<file path="src/rtl/lockin_pkg.sv">
// Shared types and default widths for the lock-in chopper/integrator path.
package lockin_pkg;

  typedef enum logic {
    ST_IDLE = 1'b0,
    ST_RUN  = 1'b1
  } state_e;

  localparam int DEF_DATA_W = 14;
  localparam int DEF_HALF_W = 16;
  localparam int DEF_NCYC_W = 8;
  localparam int DEF_ACC_W  = 32;

  // Shortest half-period that still leaves a distinct first and last cycle.
  localparam int MIN_HALF   = 2;

endpackage

</file>
<file path="src/rtl/chopper_sequencer_phase_gen.sv">
// Chopper timebase: phase counter within a half, period counter, chopper toggle.
// All outputs derive from registered state so they move together with busy.
module chopper_phase_gen
  import lockin_pkg::*;
#(
  parameter int HALF_W = DEF_HALF_W,
  parameter int NCYC_W = DEF_NCYC_W
) (
  input  logic              clk_in,
  input  logic              rst_in,
  input  logic              running_i,
  input  logic              run_next_i,
  input  logic [HALF_W-1:0] half_i,
  input  logic [HALF_W-1:0] blank_i,
  input  logic [NCYC_W-1:0] ncyc_i,
  output logic              chopper_o,
  output logic              gate_o,
  output logic              last_cycle_o,
  output logic              period_end_o
);

  logic [HALF_W-1:0] ph_q, ph_d;
  logic [NCYC_W-1:0] per_q, per_d;
  logic              chop_q, chop_d;
  logic              half_end;
  logic              final_period;

  assign half_end     = running_i && (ph_q == (half_i - HALF_W'(1)));
  // Level: currently in the low half of the last period of the integration.
  assign final_period = running_i && !chop_q && (per_q == (ncyc_i - NCYC_W'(1)));

  always_comb begin
    ph_d   = ph_q;
    per_d  = per_q;
    chop_d = chop_q;
    if (!run_next_i) begin
      ph_d   = '0;
      per_d  = '0;
      chop_d = 1'b0;
    end else if (!running_i) begin
      ph_d   = '0;
      per_d  = '0;
      chop_d = 1'b1;
    end else if (half_end) begin
      ph_d   = '0;
      chop_d = ~chop_q;
      if (!chop_q) begin
        per_d = final_period ? '0 : per_q + NCYC_W'(1);
      end
    end else begin
      ph_d = ph_q + HALF_W'(1);
    end
  end

  always_ff @(posedge clk_in) begin
    if (rst_in) begin
      ph_q   <= '0;
      per_q  <= '0;
      chop_q <= 1'b0;
    end else begin
      ph_q   <= ph_d;
      per_q  <= per_d;
      chop_q <= chop_d;
    end
  end

  assign chopper_o    = chop_q;
  assign gate_o       = running_i && (ph_q >= blank_i);
  assign last_cycle_o = half_end;
  assign period_end_o = final_period;

endmodule

</file>
<file path="src/rtl/chopper_sequencer.sv">
// Lock-in chopper sequencer: config latch, run FSM, signed integrator, result register.
//   state   | meaning
//   ST_IDLE | chopper parked low, waiting for enable_in; config latched on exit
//   ST_RUN  | chopper running, gated samples integrated over N periods
module chopper_sequencer
  import lockin_pkg::*;
#(
  parameter int DATA_W = DEF_DATA_W,
  parameter int HALF_W = DEF_HALF_W,
  parameter int NCYC_W = DEF_NCYC_W,
  parameter int ACC_W  = DEF_ACC_W
) (
  input  logic                     clk_in,
  input  logic                     rst_in,
  input  logic                     enable_in,
  input  logic [HALF_W-1:0]        half_period_in,
  input  logic [HALF_W-1:0]        blank_in,
  input  logic [NCYC_W-1:0]        ncycles_in,
  input  logic signed [DATA_W-1:0] in_sig,
  output logic                     chopper_sig,
  output logic                     gate_out,
  output logic signed [ACC_W-1:0]  out_sig,
  output logic                     out_valid,
  output logic                     busy
);

  state_e                   state_q, state_d;
  logic [HALF_W-1:0]        half_q, half_d;
  logic [HALF_W-1:0]        blank_q, blank_d;
  logic [NCYC_W-1:0]        ncyc_q, ncyc_d;
  logic signed [ACC_W-1:0]  acc_q, acc_d;
  logic signed [ACC_W-1:0]  out_q, out_d;
  logic                     valid_q, valid_d;

  logic                     running;
  logic                     chop;
  logic                     gate;
  logic                     last_cycle;
  logic                     period_end;
  logic signed [ACC_W-1:0]  samp;
  logic signed [ACC_W-1:0]  acc_sum;

  assign running = (state_q == ST_RUN);
  assign samp    = {{(ACC_W-DATA_W){in_sig[DATA_W-1]}}, in_sig};
  assign acc_sum = chop ? (acc_q + samp) : (acc_q - samp);

  chopper_phase_gen #(
    .HALF_W (HALF_W),
    .NCYC_W (NCYC_W)
  ) u_phase (
    .clk_in       (clk_in),
    .rst_in       (rst_in),
    .running_i    (running),
    .run_next_i   (state_d == ST_RUN),
    .half_i       (half_q),
    .blank_i      (blank_q),
    .ncyc_i       (ncyc_q),
    .chopper_o    (chop),
    .gate_o       (gate),
    .last_cycle_o (last_cycle),
    .period_end_o (period_end)
  );

  always_comb begin
    state_d = state_q;
    half_d  = half_q;
    blank_d = blank_q;
    ncyc_d  = ncyc_q;
    acc_d   = acc_q;
    out_d   = out_q;
    valid_d = 1'b0;
    if (state_q == ST_IDLE) begin
      if (enable_in) begin
        state_d = ST_RUN;
        half_d  = (half_period_in < HALF_W'(MIN_HALF)) ? HALF_W'(MIN_HALF) : half_period_in;
        blank_d = blank_in;
        ncyc_d  = (ncycles_in == '0) ? NCYC_W'(1) : ncycles_in;
        acc_d   = '0;
      end
    end else begin
      if (gate) begin
        acc_d = acc_sum;
      end
      // Commit includes this cycle's sample; the result survives an enable drop here.
      if (last_cycle && period_end) begin
        out_d   = acc_d;
        valid_d = 1'b1;
        acc_d   = '0;
      end
      if (!enable_in) begin
        state_d = ST_IDLE;
        acc_d   = '0;
      end
    end
  end

  always_ff @(posedge clk_in) begin
    if (rst_in) begin
      state_q <= ST_IDLE;
      half_q  <= HALF_W'(MIN_HALF);
      blank_q <= '0;
      ncyc_q  <= NCYC_W'(1);
      acc_q   <= '0;
      out_q   <= '0;
      valid_q <= 1'b0;
    end else begin
      state_q <= state_d;
      half_q  <= half_d;
      blank_q <= blank_d;
      ncyc_q  <= ncyc_d;
      acc_q   <= acc_d;
      out_q   <= out_d;
      valid_q <= valid_d;
    end
  end

  assign chopper_sig = chop;
  assign gate_out    = gate;
  assign busy        = running;
  assign out_sig     = out_q;
  assign out_valid   = valid_q;

endmodule

</file>
<file path="config.mk">
export PLATFORM = asap7
export DESIGN_NAME = chopper_sequencer
export DESIGN_NICKNAME = d
export VERILOG_FILES = /design/src/rtl/lockin_pkg.sv /design/src/rtl/chopper_sequencer_phase_gen.sv /design/src/rtl/chopper_sequencer.sv
export SDC_FILE = /design/constraint.sdc
export NUM_CORES = 1
export LEC_CHECK = 0
export BUFFER_PORTS_ARGS = -buffer_cell BUFx3_ASAP7_75t_R
export CELL_PAD_IN_SITES_DETAIL_PLACEMENT = 2
export CELL_PAD_IN_SITES_GLOBAL_PLACEMENT = 2
export CORE_AREA = 1.5 1.5 26.3 26.5
export CORNER = BC
export CTS_CLUSTER_DIAMETER = 20
export DETAILED_ROUTE_END_ITERATION = 10
export DIE_AREA = 0 0 27.8 28
export PLACE_DENSITY_LB_ADDON = 0.1
export SLEW_MARGIN = 10
export SYNTH_ARGS = -nofsm -noshare
export SYNTH_HDL_FRONTEND = slang
export SYNTH_SLANG_ARGS = --single-unit
export TNS_END_PERCENT = 1
</file>
<file path="constraint.sdc">
# times in ps, capacitances in fF
create_clock -name clk_in -period 380 [get_ports clk_in]
set_input_delay 38 -clock clk_in [delete_from_list [all_inputs] [get_ports clk_in]]
set_output_delay 38 -clock clk_in [all_outputs]
set_load 1 [all_outputs]
</file>
==> run summary, run 1 <==
Initial DRC Count: 236
sum of routed wire length over all layers: 4.59 mm
Distinct cells, synth: 47
Core Area: 616 um^2
synth top area cells: DFFHQNx1 (25%), XNOR2x2 (7.0%), NAND2x1 (5.7%)
WL/cell: 2.89 um
slowest cell delay on critical path: 48 ps
Layout area overhead: 16.0%
CTS buffer count: 17
H-tree levels: 4
pin count of the biggest net entering global routing: 70
Most Frequent Cell on Critical Path: AND2x2
sequential fraction of the synthesis area: 0.251
post-route setup TNS: 0 ps
final net count: 1450
vias in the first global route: 11745
Synth Cell Area: 152 um^2
Buf+Inv Stages, Crit Path: 0
Power Density: 9150 nW/um^2
FMAX: 2720 MHz
clk sinks: 131
Critical Path, Cell by Cell: AND5x2 -> AND5x1 -> AND2x2 -> AND4x1 -> XNOR2x2 -> AND5x1 -> AND2x2 -> OR3x1 -> OA21x2 -> OAI22x1 -> AND2x2
Place WS: 5.45 ps
first-pass GRT wire length: 6.85 mm
Switch Pwr: 0.000449 W
Final ANT Viol Nets: 0
status: finished, final reports clean
Sw Ratio: 0.277
Int Pwr: 0.00117 W
setup ws final: 12.1 ps
number of inserted diodes: 0
PnR Total Power: 0.00162 W
RSZ-0062 raised after global routing: no
setup bufs post-CTS: 0
area share of the largest cell type after synthesis: 0.251
Worst-Margin Slew: 110 ps
post-synth net total: 1317
Mean Syn Cell Area: 0.121 um^2
Die ar.: 778 um^2
P_leak: 126 nW
I/O pins: 93
Warnings, synthesis: 1
startpoint types: flop
CP max-delay cell: DFFHQNx2
vias after detailed routing: 12176
worst-path maximum fanout: 10
Post-route DRC: 0
Yosys reg bits: 131
Overflow after GRT: 0
number of buffers added on ports: 92
clock-pin transition on the worst setup and hold timing paths: 12 ps
leading area contributor after synthesis: DFFHQNx1
share of cells above drive strength 1: 0.421
Worst IR Drop VDD: 4.43 mV
crit end category: flop
Seq pwr share: 0.341
Setup Crit Path Kind: reg2reg
die width: 27.8 um
Longest Clk Path Bufs: 2
Vias per Instance: 7.66
crit path DAT: 419 ps
Crit path required time: 431 ps
critical path's top delay family: simple AND/OR/NAND/NOR gates
number of instances in the placed design: 1517
Max Cap Viol: 0
Clock power frac: 0.483
Pre-antenna DRT Iters: 4
Worst slew margin: 0.657
Starting Density: 0.248
ys async rst share: 0
TritonCTS clock tree: done
clock latency on the worst-skew pair: 63 ps
# rows: 92
Gate power share: 0.176
Final HPWL DP: 3.44 mm
Hold Fails Final Rpt: 0
CTS root buffer: BUFx8
worst min path class: in2reg
Post-Syn Instances: 1259
commonest register cell after synthesis: DFFHQNx1
Total GRT Usage: 0.0710
fin crit period: 368 ps
routability congestion estimate: 0.542
pins over their slew limit: 0
Die H: 28 um
Post-Layout Cell Count: 1589
setup violators final: 0
clock skew: 7.32 ps
Final Cycle Share: 0.968
[final timing paths]
| check | end | start | cells past startpoint | slack [ps] |
|---|---|---|---|---|
| worst min-delay path | blank_q[0]$_SDFFE_PP0P_ | blank_in[0] | 3 | 6 |
| worst min register to register | out_sig[1]$_SDFFE_PP0P_ | out_sig[1]$_SDFFE_PP0P_ | 1 | 41 |
| worst max register to register | acc_q[29]$_SDFFE_PP0P_ | half_q[4]$_SDFFE_PP0P_ | 11 | 12 |
| worst max-delay path | acc_q[29]$_SDFFE_PP0P_ | half_q[4]$_SDFFE_PP0P_ | 11 | 12 |
[metal layers]
layer  track usage  vias up  part of all wire  wire length (um)
M6               0        0                 0                 0
M3           0.138      368              0.47              2160
M2           0.174     6978              0.47              2140
M4          0.0188       78             0.042               191
M1               -     4752                 -                 -
M7               0        -                 0                 0
M5          0.0151        0             0.021                97
[metrics by stage]
stage	utilization	hold WS, ps	cell area [um^2]
2_1_floorplan	-	39.0	153
4_1_cts	0.287	0.160	177
3_5_place_dp	0.270	40.7	166
6_report	0.287	6.15	177
3_3_place_gp	0.270	42.1	166
5_1_grt	0.287	0.860	177
[sequential cells by signal, summed over array words and instances (netlist names)]
| name | flops |
|---|---|
| u_phase.ph_q | 16 |
| blank_q | 16 |
| u_phase.chopper_o | 1 |
| busy | 1 |
| out_sig | 32 |
| u_phase.per_q | 8 |
| half_q | 16 |
| ncyc_q | 8 |
| out_valid | 1 |
| acc_q | 32 |
[Yosys cell counts, types with 4 or more instances]
cell,count
AND4x1,39
AND2x2,68
XOR2x2,24
AO211x2,4
XNOR2x1,4
OR2x2,27
OR5x1,13
AO21x1,63
BUFx6f,4
XNOR2x2,67
DFFHQNx1,131
NAND3x1,6
NOR2x1,60
BUFx2,81
OR3x1,44
AO221x1,22
AOI21x1,22
OA211x2,67
OAI22x1,7
OA31x2,7
AND3x1,83
INVx1,114
OA22x2,7
OAI21x1,18
NOR3x1,9
AOI211x1,6
OA21x2,52
AND5x1,22
AO32x1,16
OR4x1,18
MAJx2,11
AOI22x1,12
NAND2x1,99
AO22x1,10
[layout by cell type, fill, tap and decap left out, types with 9 or more instances in the layout]
master | Yosys | final
OA21x2 | 52 | 52
AND3x1 | 83 | 83
AND4x1 | 39 | 39
INVx1 | 114 | 112
DFFHQNx1 | 131 | 130
NAND2x1 | 99 | 98
OR2x2 | 27 | 27
MAJx2 | 11 | 11
AOI22x1 | 12 | 12
XNOR2x2 | 67 | 67
AO32x1 | 16 | 16
OA211x2 | 67 | 67
OR3x1 | 44 | 44
AOI21x1 | 22 | 22
OAI21x1 | 18 | 18
NOR2x1 | 60 | 59
AO221x1 | 22 | 22
AO22x1 | 10 | 10
BUFx16f | 0 | 16
BUFx2 | 81 | 42
BUFx3 | 3 | 155
OR5x1 | 13 | 13
AND2x2 | 68 | 68
NOR3x1 | 9 | 9
XOR2x2 | 24 | 24
OR4x1 | 18 | 18
AO21x1 | 63 | 62
BUFx6f | 4 | 10
AND5x1 | 22 | 21
[area by class of cell]
cell class / instances / area [um^2]
Clock inverter: 10 / 1.68
Timing Repair Buffer: 205 / 17.9
Sequential cell: 131 / 38.2
Fill cell: 3349 / 439
Multi-Input combinational cell: 923 / 102
Clock buffer: 22 / 6.24
Inverter: 114 / 5.02
Tap cell: 184 / 5.37
[worst reg2reg max path, stage by stage (launching register included)]
cell      delay, ps
DFFHQNx2         48
AND5x2           30
AND5x1           38
AND2x2           27
AND4x1           25
XNOR2x2          28
AND5x1           19
AND2x2           27
OR3x1            48
OA21x2           35
OAI22x1          12
AND2x2           18
[power by group through the flow]
stage	clock [W]	sequential, W	combinational [W]
2_1_floorplan	0	0.000566	0.000221
3_3_place_gp	0	0.000567	0.000277
3_5_place_dp	0	0.000567	0.000277
4_1_cts	0.000800	0.000552	0.000288
5_1_grt	0.000822	0.000552	0.000299
6_report	0.000782	0.000552	0.000285
[cells by family after synthesis]
family	synth area share
AOI/OAI and AO/OA	0.253
xor gates and xnor gates	0.100
adders and majority gates	0.0108
buffers and inverters	0.0793
DFF	0.251
and+or+nand+nor	0.306
[timing repair]
item | 4_1_cts | 5_1_grt
setup endpoints to repair | 0 | 1
endpoints found under the hold margin | 39 | 0
hold buffers | 40 | 0
resized for setup | 0 | 2
Power figures use the tool's default switching activity.
==> run 2, diff against run 1 <==
==> constraint.sdc (replaced) <==
# times in ps, capacitances in fF
create_clock -name clk_in -period 350 [get_ports clk_in]
set_input_delay 35 -clock clk_in [delete_from_list [all_inputs] [get_ports clk_in]]
set_output_delay 35 -clock clk_in [all_outputs]
set_load 1 [all_outputs]
==> run summary, run 2 (synthesized netlist as in run 1, its figures left out) <==
Longest Clk Path Bufs: 2 (unchanged)
worst-path maximum fanout: 5 (was 10)
pin count of the biggest net entering global routing: 44 (was 70)
worst min path class: in2reg (unchanged)
Setup Crit Path Kind: reg2reg (unchanged)
setup violators final: 2 (was 0)
pins over their slew limit: 0 (unchanged)
min-delay src: half_period_in[0] (was blank_in[0])
setup ws final: -2.18 ps (was 12.1 ps)
Total GRT Usage: 0.0720 (was 0.0710)
Place WS: -11.2 ps (was 5.45 ps)
M2 wire length: 2.14 mm (about the same)
commonest cells after routing, fill and taps aside: BUFx3 (225), DFFHQNx1 (129), INVx1 (112) (was BUFx3 (155), DFFHQNx1 (130), INVx1 (112))
PnR Total Power: 0.00181 W (was 0.00162 W)
Pre-antenna DRT Iters: 4 (unchanged)
Starting Density: 0.248 (unchanged)
routability congestion estimate: 0.542 (about the same)
worst flop-to-flop path endpoint: acc_q[22]$_SDFFE_PP0P_ (was acc_q[29]$_SDFFE_PP0P_)
Overflow after GRT: 0 (unchanged)
I/O pins: 93 (unchanged)
sum of routed wire length over all layers: 4.64 mm (was 4.59 mm)
Initial DRC Count: 274 (was 236)
crit path DAT: 401 ps (was 419 ps)
TritonCTS clock tree: done (unchanged)
Hold Fails Final Rpt: 0 (unchanged)
Final ANT Viol Nets: 0 (unchanged)
DP Area: 173 um^2 (was 166 um^2)
clock-pin transition on the worst setup and hold timing paths: 11 ps (was 12 ps)
clock latency on the worst-skew pair: 66 ps (was 63 ps)
crit end category: flop (unchanged)
Die H: 28 um (unchanged)
WL/cell: 2.74 um (was 2.89 um)
failing checks: setup timing
die width: 27.8 um (unchanged)
Worst slew margin: 0.557 (was 0.657)
number of inserted diodes: 0 (unchanged)
Post-route DRC: 0 (unchanged)
reg2reg start: u_phase.chopper_o$_SDFFE_PP0P_ (was half_q[4]$_SDFFE_PP0P_)
Max Cap Viol: 0 (unchanged)
Detail Route M3 WL: 2.21 mm (was 2.16 mm)
startpoint types: flop (unchanged)
final net count: 1555 (was 1450)
fin crit period: 352 ps (was 368 ps)
H-tree levels: 4 (unchanged)
clk sinks: 131 (unchanged)
FMAX: 2840 MHz (was 2720 MHz)
vias after detailed routing: 12572 (was 12176)
Final HPWL DP: 3.52 mm (was 3.44 mm)
number of buffers added on ports: 92 (unchanged)
Worst-Margin Slew: 142 ps (was 110 ps)
Core Area: 616 um^2 (unchanged)
first-pass GRT wire length: 6.99 mm (was 6.85 mm)
worst reg-to-reg path cell count: 13 (was 11)
Die ar.: 778 um^2 (unchanged)
FF-to-FF setup slack: -2 ps (was 12 ps)
commonest non-fill, non-tap cell in the layout: BUFx3 (unchanged)
Worst IR Drop VDD: 4.70 mV (was 4.43 mV)
share of cells above drive strength 1: 0.466 (was 0.421)
vias in the first global route: 12099 (was 11745)
Final Cycle Share: 1.01 (was 0.968)
Layout area overhead: 22.1% (was 16.0%)
clock skew: 10.4 ps (was 7.32 ps)
M4 wire length: 186 um (was 191 um)
P_leak: 136 nW (was 126 nW)
status: complete, but fails checks (was finished, final reports clean)
Final Cell Area: 186 um^2 (was 177 um^2)
post-route setup TNS: -3.90 ps (was 0 ps)
RSZ-0062 raised after global routing: yes (was no)
Vias per Instance: 7.42 (was 7.66)
CTS buffer count: 17 (unchanged)
Hold Path End: half_q[0]$_SDFFE_PP0P_ (was blank_q[0]$_SDFFE_PP0P_)
# rows: 92 (unchanged)
Power Density: 9720 nW/um^2 (was 9150 nW/um^2)
WHS Path Cells: 4 (was 3)
Crit path required time: 399 ps (was 431 ps)
CTS root buffer: BUFx8 (unchanged)
run 2: power breakdown:
part           switching (W)  internal (W)
sequential         0.0000154      0.000582
combinational       0.000160      0.000185
clock               0.000319      0.000548
run 2: through the flow:
step | std cells | hold WS (ps) | utilization
after detailed placement | 1592 | 41.3 | 0.281
after global routing | 1694 | 1.78 | 0.302
after global placement | 1592 | 42.3 | 0.281
after floorplan | 1259 | 38.9 | -
after CTS | 1692 | 0.450 | 0.302
final | 1694 | 5.12 | 0.302
run 2: layout make-up:
class	instances	area [um^2]
flip-flops and latches	131	38.2
clock buffers	22	6.40
clock inverters	10	1.25
well taps	184	5.37
inverters	114	5.02
multi-input cells	923	103
fillers	3365	429
repair buffers	310	27.1
run 2: per-layer routing:
layer,vias up,part of all wire,track usage
M7,-,0,0
M6,0,0,0
M5,0,0.023,0.0161
M4,95,0.040,0.0186
M3,368,0.48,0.141
M2,7147,0.46,0.174
M1,4962,-,-
run 2: what timing repair did:
item / in CTS / in global routing
setup endpoints to repair: 19 / 27
resized for setup: 4 / 5
hold endpoints to repair: 40 / 2
pin swaps: 15 / 12
hold buffers: 66 / 2
setup buffers: 2 / 0
run 2: how the worst max path moves through the flow:
| stage | from | endpoint | slack (ps) | depth (start not counted) |
|---|---|---|---|---|
| after global routing | u_phase.chopper_o$_SDFFE_PP0P_ | acc_q[22]$_SDFFE_PP0P_ | -15 | 13 |
| after CTS | u_phase.chopper_o$_SDFFE_PP0P_ | acc_q[22]$_SDFFE_PP0P_ | -6 | 13 |
| after floorplan | u_phase.chopper_o$_SDFFE_PP0P_ | acc_q[14]$_SDFFE_PP0P_ | -27 | 15 |
| final | u_phase.chopper_o$_SDFFE_PP0P_ | acc_q[22]$_SDFFE_PP0P_ | -2 | 13 |
| after global placement | u_phase.chopper_o$_SDFFE_PP0P_ | out_sig[22]$_SDFFE_PP0P_ | -11 | 13 |
| after detailed placement | u_phase.chopper_o$_SDFFE_PP0P_ | out_sig[22]$_SDFFE_PP0P_ | -11 | 13 |
run 2: worst max-delay path, cell delays in order (launching register included):
cell and delay (ps):
DFFHQNx2 51, AND2x4 20, XNOR2x2 21, FAx1 21, AND2x2 24, AO21x1 14
OR2x2 19, AO32x1 24, OR3x2 32, AO21x2 28, NAND2x2 13, XNOR2x1 19
AND5x1 30, AO221x1 16
==> run 3, diff against run 2 <==
--- a/config.mk
+++ b/config.mk
@@ -6,14 +6,11 @@
 export NUM_CORES = 1
 export LEC_CHECK = 0
 export BUFFER_PORTS_ARGS = -buffer_cell BUFx3_ASAP7_75t_R
-export CELL_PAD_IN_SITES_DETAIL_PLACEMENT = 2
-export CELL_PAD_IN_SITES_GLOBAL_PLACEMENT = 2
 export CORE_AREA = 1.5 1.5 26.3 26.5
 export CORNER = BC
 export CTS_CLUSTER_DIAMETER = 20
 export DETAILED_ROUTE_END_ITERATION = 10
 export DIE_AREA = 0 0 27.8 28
-export PLACE_DENSITY_LB_ADDON = 0.1
 export SLEW_MARGIN = 10
 export SYNTH_ARGS = -nofsm -noshare
 export SYNTH_HDL_FRONTEND = slang
==> run summary, run 3 (synthesized netlist as in run 1, its figures left out) <==
DP Area: 169 um^2 (was 173 um^2)
clk sinks: 131 (unchanged)
TritonCTS clock tree: done (unchanged)
M2 wire length: 1.60 mm (was 2.14 mm)
first-pass GRT wire length: 5.87 mm (was 6.99 mm)
number of instances in the placed design: 1553 (was 1592)
fin crit period: 358 ps (was 352 ps)
H-tree levels: 4 (unchanged)
CTS buffer count: 17 (unchanged)
Starting Density: 0.248 (unchanged)
Initial DRC Count: 332 (was 274)
Worst Setup SP: u_phase.chopper_o$_SDFFE_PP0P_ (unchanged)
clock-pin transition on the worst setup and hold timing paths: 12 ps (was 11 ps)
crit end category: flop (unchanged)
Final Cycle Share: 1.02 (was 1.01)
Post-route DRC: 0 (unchanged)
share of cells above drive strength 1: 0.441 (was 0.466)
GR Util M2: 0.136 (was 0.174)
setup ws final: -7.79 ps (was -2.18 ps)
Worst IR Drop VDD: 3.87 mV (was 4.70 mV)
Worst slew margin: 0.599 (was 0.557)
vias in the first global route: 11275 (was 12099)
vias after detailed routing: 12330 (was 12572)
Longest Clk Path Bufs: 2 (unchanged)
Place WS: -9.26 ps (was -11.2 ps)
reg2reg start: u_phase.chopper_o$_SDFFE_PP0P_ (unchanged)
M4 GRT Util: 0.0173 (was 0.0186)
GRT busiest layer: M2 (unchanged)
Post-Layout Cell Count: 1629 (was 1694)
Die H: 28 um (unchanged)
# rows: 92 (unchanged)
I/O pins: 93 (unchanged)
pin count of the biggest net entering global routing: 55 (was 44)
routability congestion estimate: 0.557 (was 0.542)
Pre-antenna DRT Iters: 4 (unchanged)
Layout area overhead: 18.6% (was 22.1%)
status: complete, but fails checks (unchanged)
worst-path maximum fanout: 33 (was 5)
final net count: 1491 (was 1555)
Final ANT Viol Nets: 0 (unchanged)
post-layout util: 0.294 (was 0.302)
Total GRT Usage: 0.0581 (was 0.0720)
Setup Crit Path Kind: reg2reg (unchanged)
M4 wire length: 292 um (was 186 um)
Final HPWL DP: 2.89 mm (was 3.52 mm)
commonest non-fill, non-tap cell in the layout: BUFx3 (unchanged)
worst min path class: in2reg (unchanged)
Power Density: 10000 nW/um^2 (was 9720 nW/um^2)
clock latency on the worst-skew pair: 66 ps (about the same)
die width: 27.8 um (unchanged)
startpoint types: flop (unchanged)
Max Cap Viol: 0 (unchanged)
Crit path required time: 399 ps (about the same)
number of inserted diodes: 0 (unchanged)
commonest cells after routing, fill and taps aside: BUFx3 (190), DFFHQNx1 (129), INVx1 (111) (was BUFx3 (225), DFFHQNx1 (129), INVx1 (112))
RSZ-0062 raised after global routing: yes (unchanged)
Overflow after GRT: 0 (unchanged)
min-delay src: ncycles_in[0] (was half_period_in[0])
setup violators final: 13 (was 2)
sum of routed wire length over all layers: 3.81 mm (was 4.64 mm)
crit path DAT: 407 ps (was 401 ps)
Die ar.: 778 um^2 (unchanged)
Worst-Margin Slew: 128 ps (was 142 ps)
number of buffers added on ports: 92 (unchanged)
filler instances: 2738 (was 3365)
Core Area: 616 um^2 (unchanged)
failing checks: setup timing (unchanged)
Vias per Instance: 7.57 (was 7.42)
CTS root buffer: BUFx8 (unchanged)
FMAX: 2790 MHz (was 2840 MHz)
Final Cell Area: 181 um^2 (was 186 um^2)
pins over their slew limit: 0 (unchanged)
hold slack: 2.06 ps (was 5.12 ps)
M3 Track Usage GR: 0.114 (was 0.141)
Hold Fails Final Rpt: 0 (unchanged)
clock skew: 12.2 ps (was 10.4 ps)
WL/cell: 2.34 um (was 2.74 um)
P_leak: 131 nW (was 136 nW)
Detail Route M3 WL: 1.82 mm (was 2.21 mm)
==> run 3: final cells by class <==
type,instances,area (um^2),share of cell area
Clock buffer,24,7.07,0.0391
Clock inverter,7,0.671,0.00371
Inverter,114,5.03,0.0278
Multi-Input combinational cell,923,103,0.568
Sequential cell,131,38.2,0.211
Tap cell,184,5.37,0.0297
Timing Repair Buffer,246,21.8,0.121
==> run 3: final timing paths <==
kind                              to  slack [ps]  cells after the start
max           acc_q[22]$_SDFFE_PP0P_          -8                     12
min           ncyc_q[0]$_SDFFE_PP1P_           2                      3
max reg2reg   acc_q[22]$_SDFFE_PP0P_          -8                     12
min reg2reg  out_sig[1]$_SDFFE_PP0P_          41                      1
==> run 3: critical path: stages, from the launching register on <==
cell,delay (ps)
DFFHQNx2,49
BUFx3,19
BUFx10,22
AND4x1,15
OR4x1,29
OR4x1,30
AO221x1,27
OR3x2,32
AO21x2,27
NAND2x2,15
XNOR2x1,19
AND5x1,31
AO221x1,16
==> run 3: routing by layer <==
| layer | part of all wire | vias to the layer above |
|---|---|---|
| M1 | - | 4835 |
| M2 | 0.42 | 6806 |
| M3 | 0.48 | 605 |
| M4 | 0.077 | 84 |
| M5 | 0.029 | 0 |
| M6 | 0 | 0 |
| M7 | 0 | - |
==> run 3: metrics by stage <==
step / power [W] / setup TNS [ps]
after global placement: 0.000922 / -44.8
after floorplan: 0.000854 / -409
after global routing: 0.00185 / -160
final: 0.00181 / -33.7
after CTS: 0.00182 / 0
after detailed placement: 0.000923 / -99.5
==> run 3: where the power goes <==
part           internal, W  total (W)  switching, W
registers         0.000583   0.000600     0.0000169
logic             0.000171   0.000322      0.000150
clock network     0.000595   0.000889      0.000294
==> run 3: what timing repair did <==
action                                 4_1_cts  5_1_grt
setup buffers                                1        2
setup endpoints to repair                    1       33
hold buffers                                40        2
endpoints found under the hold margin       41        2
pin swaps                                    1       19
gates resized for setup                      0        9
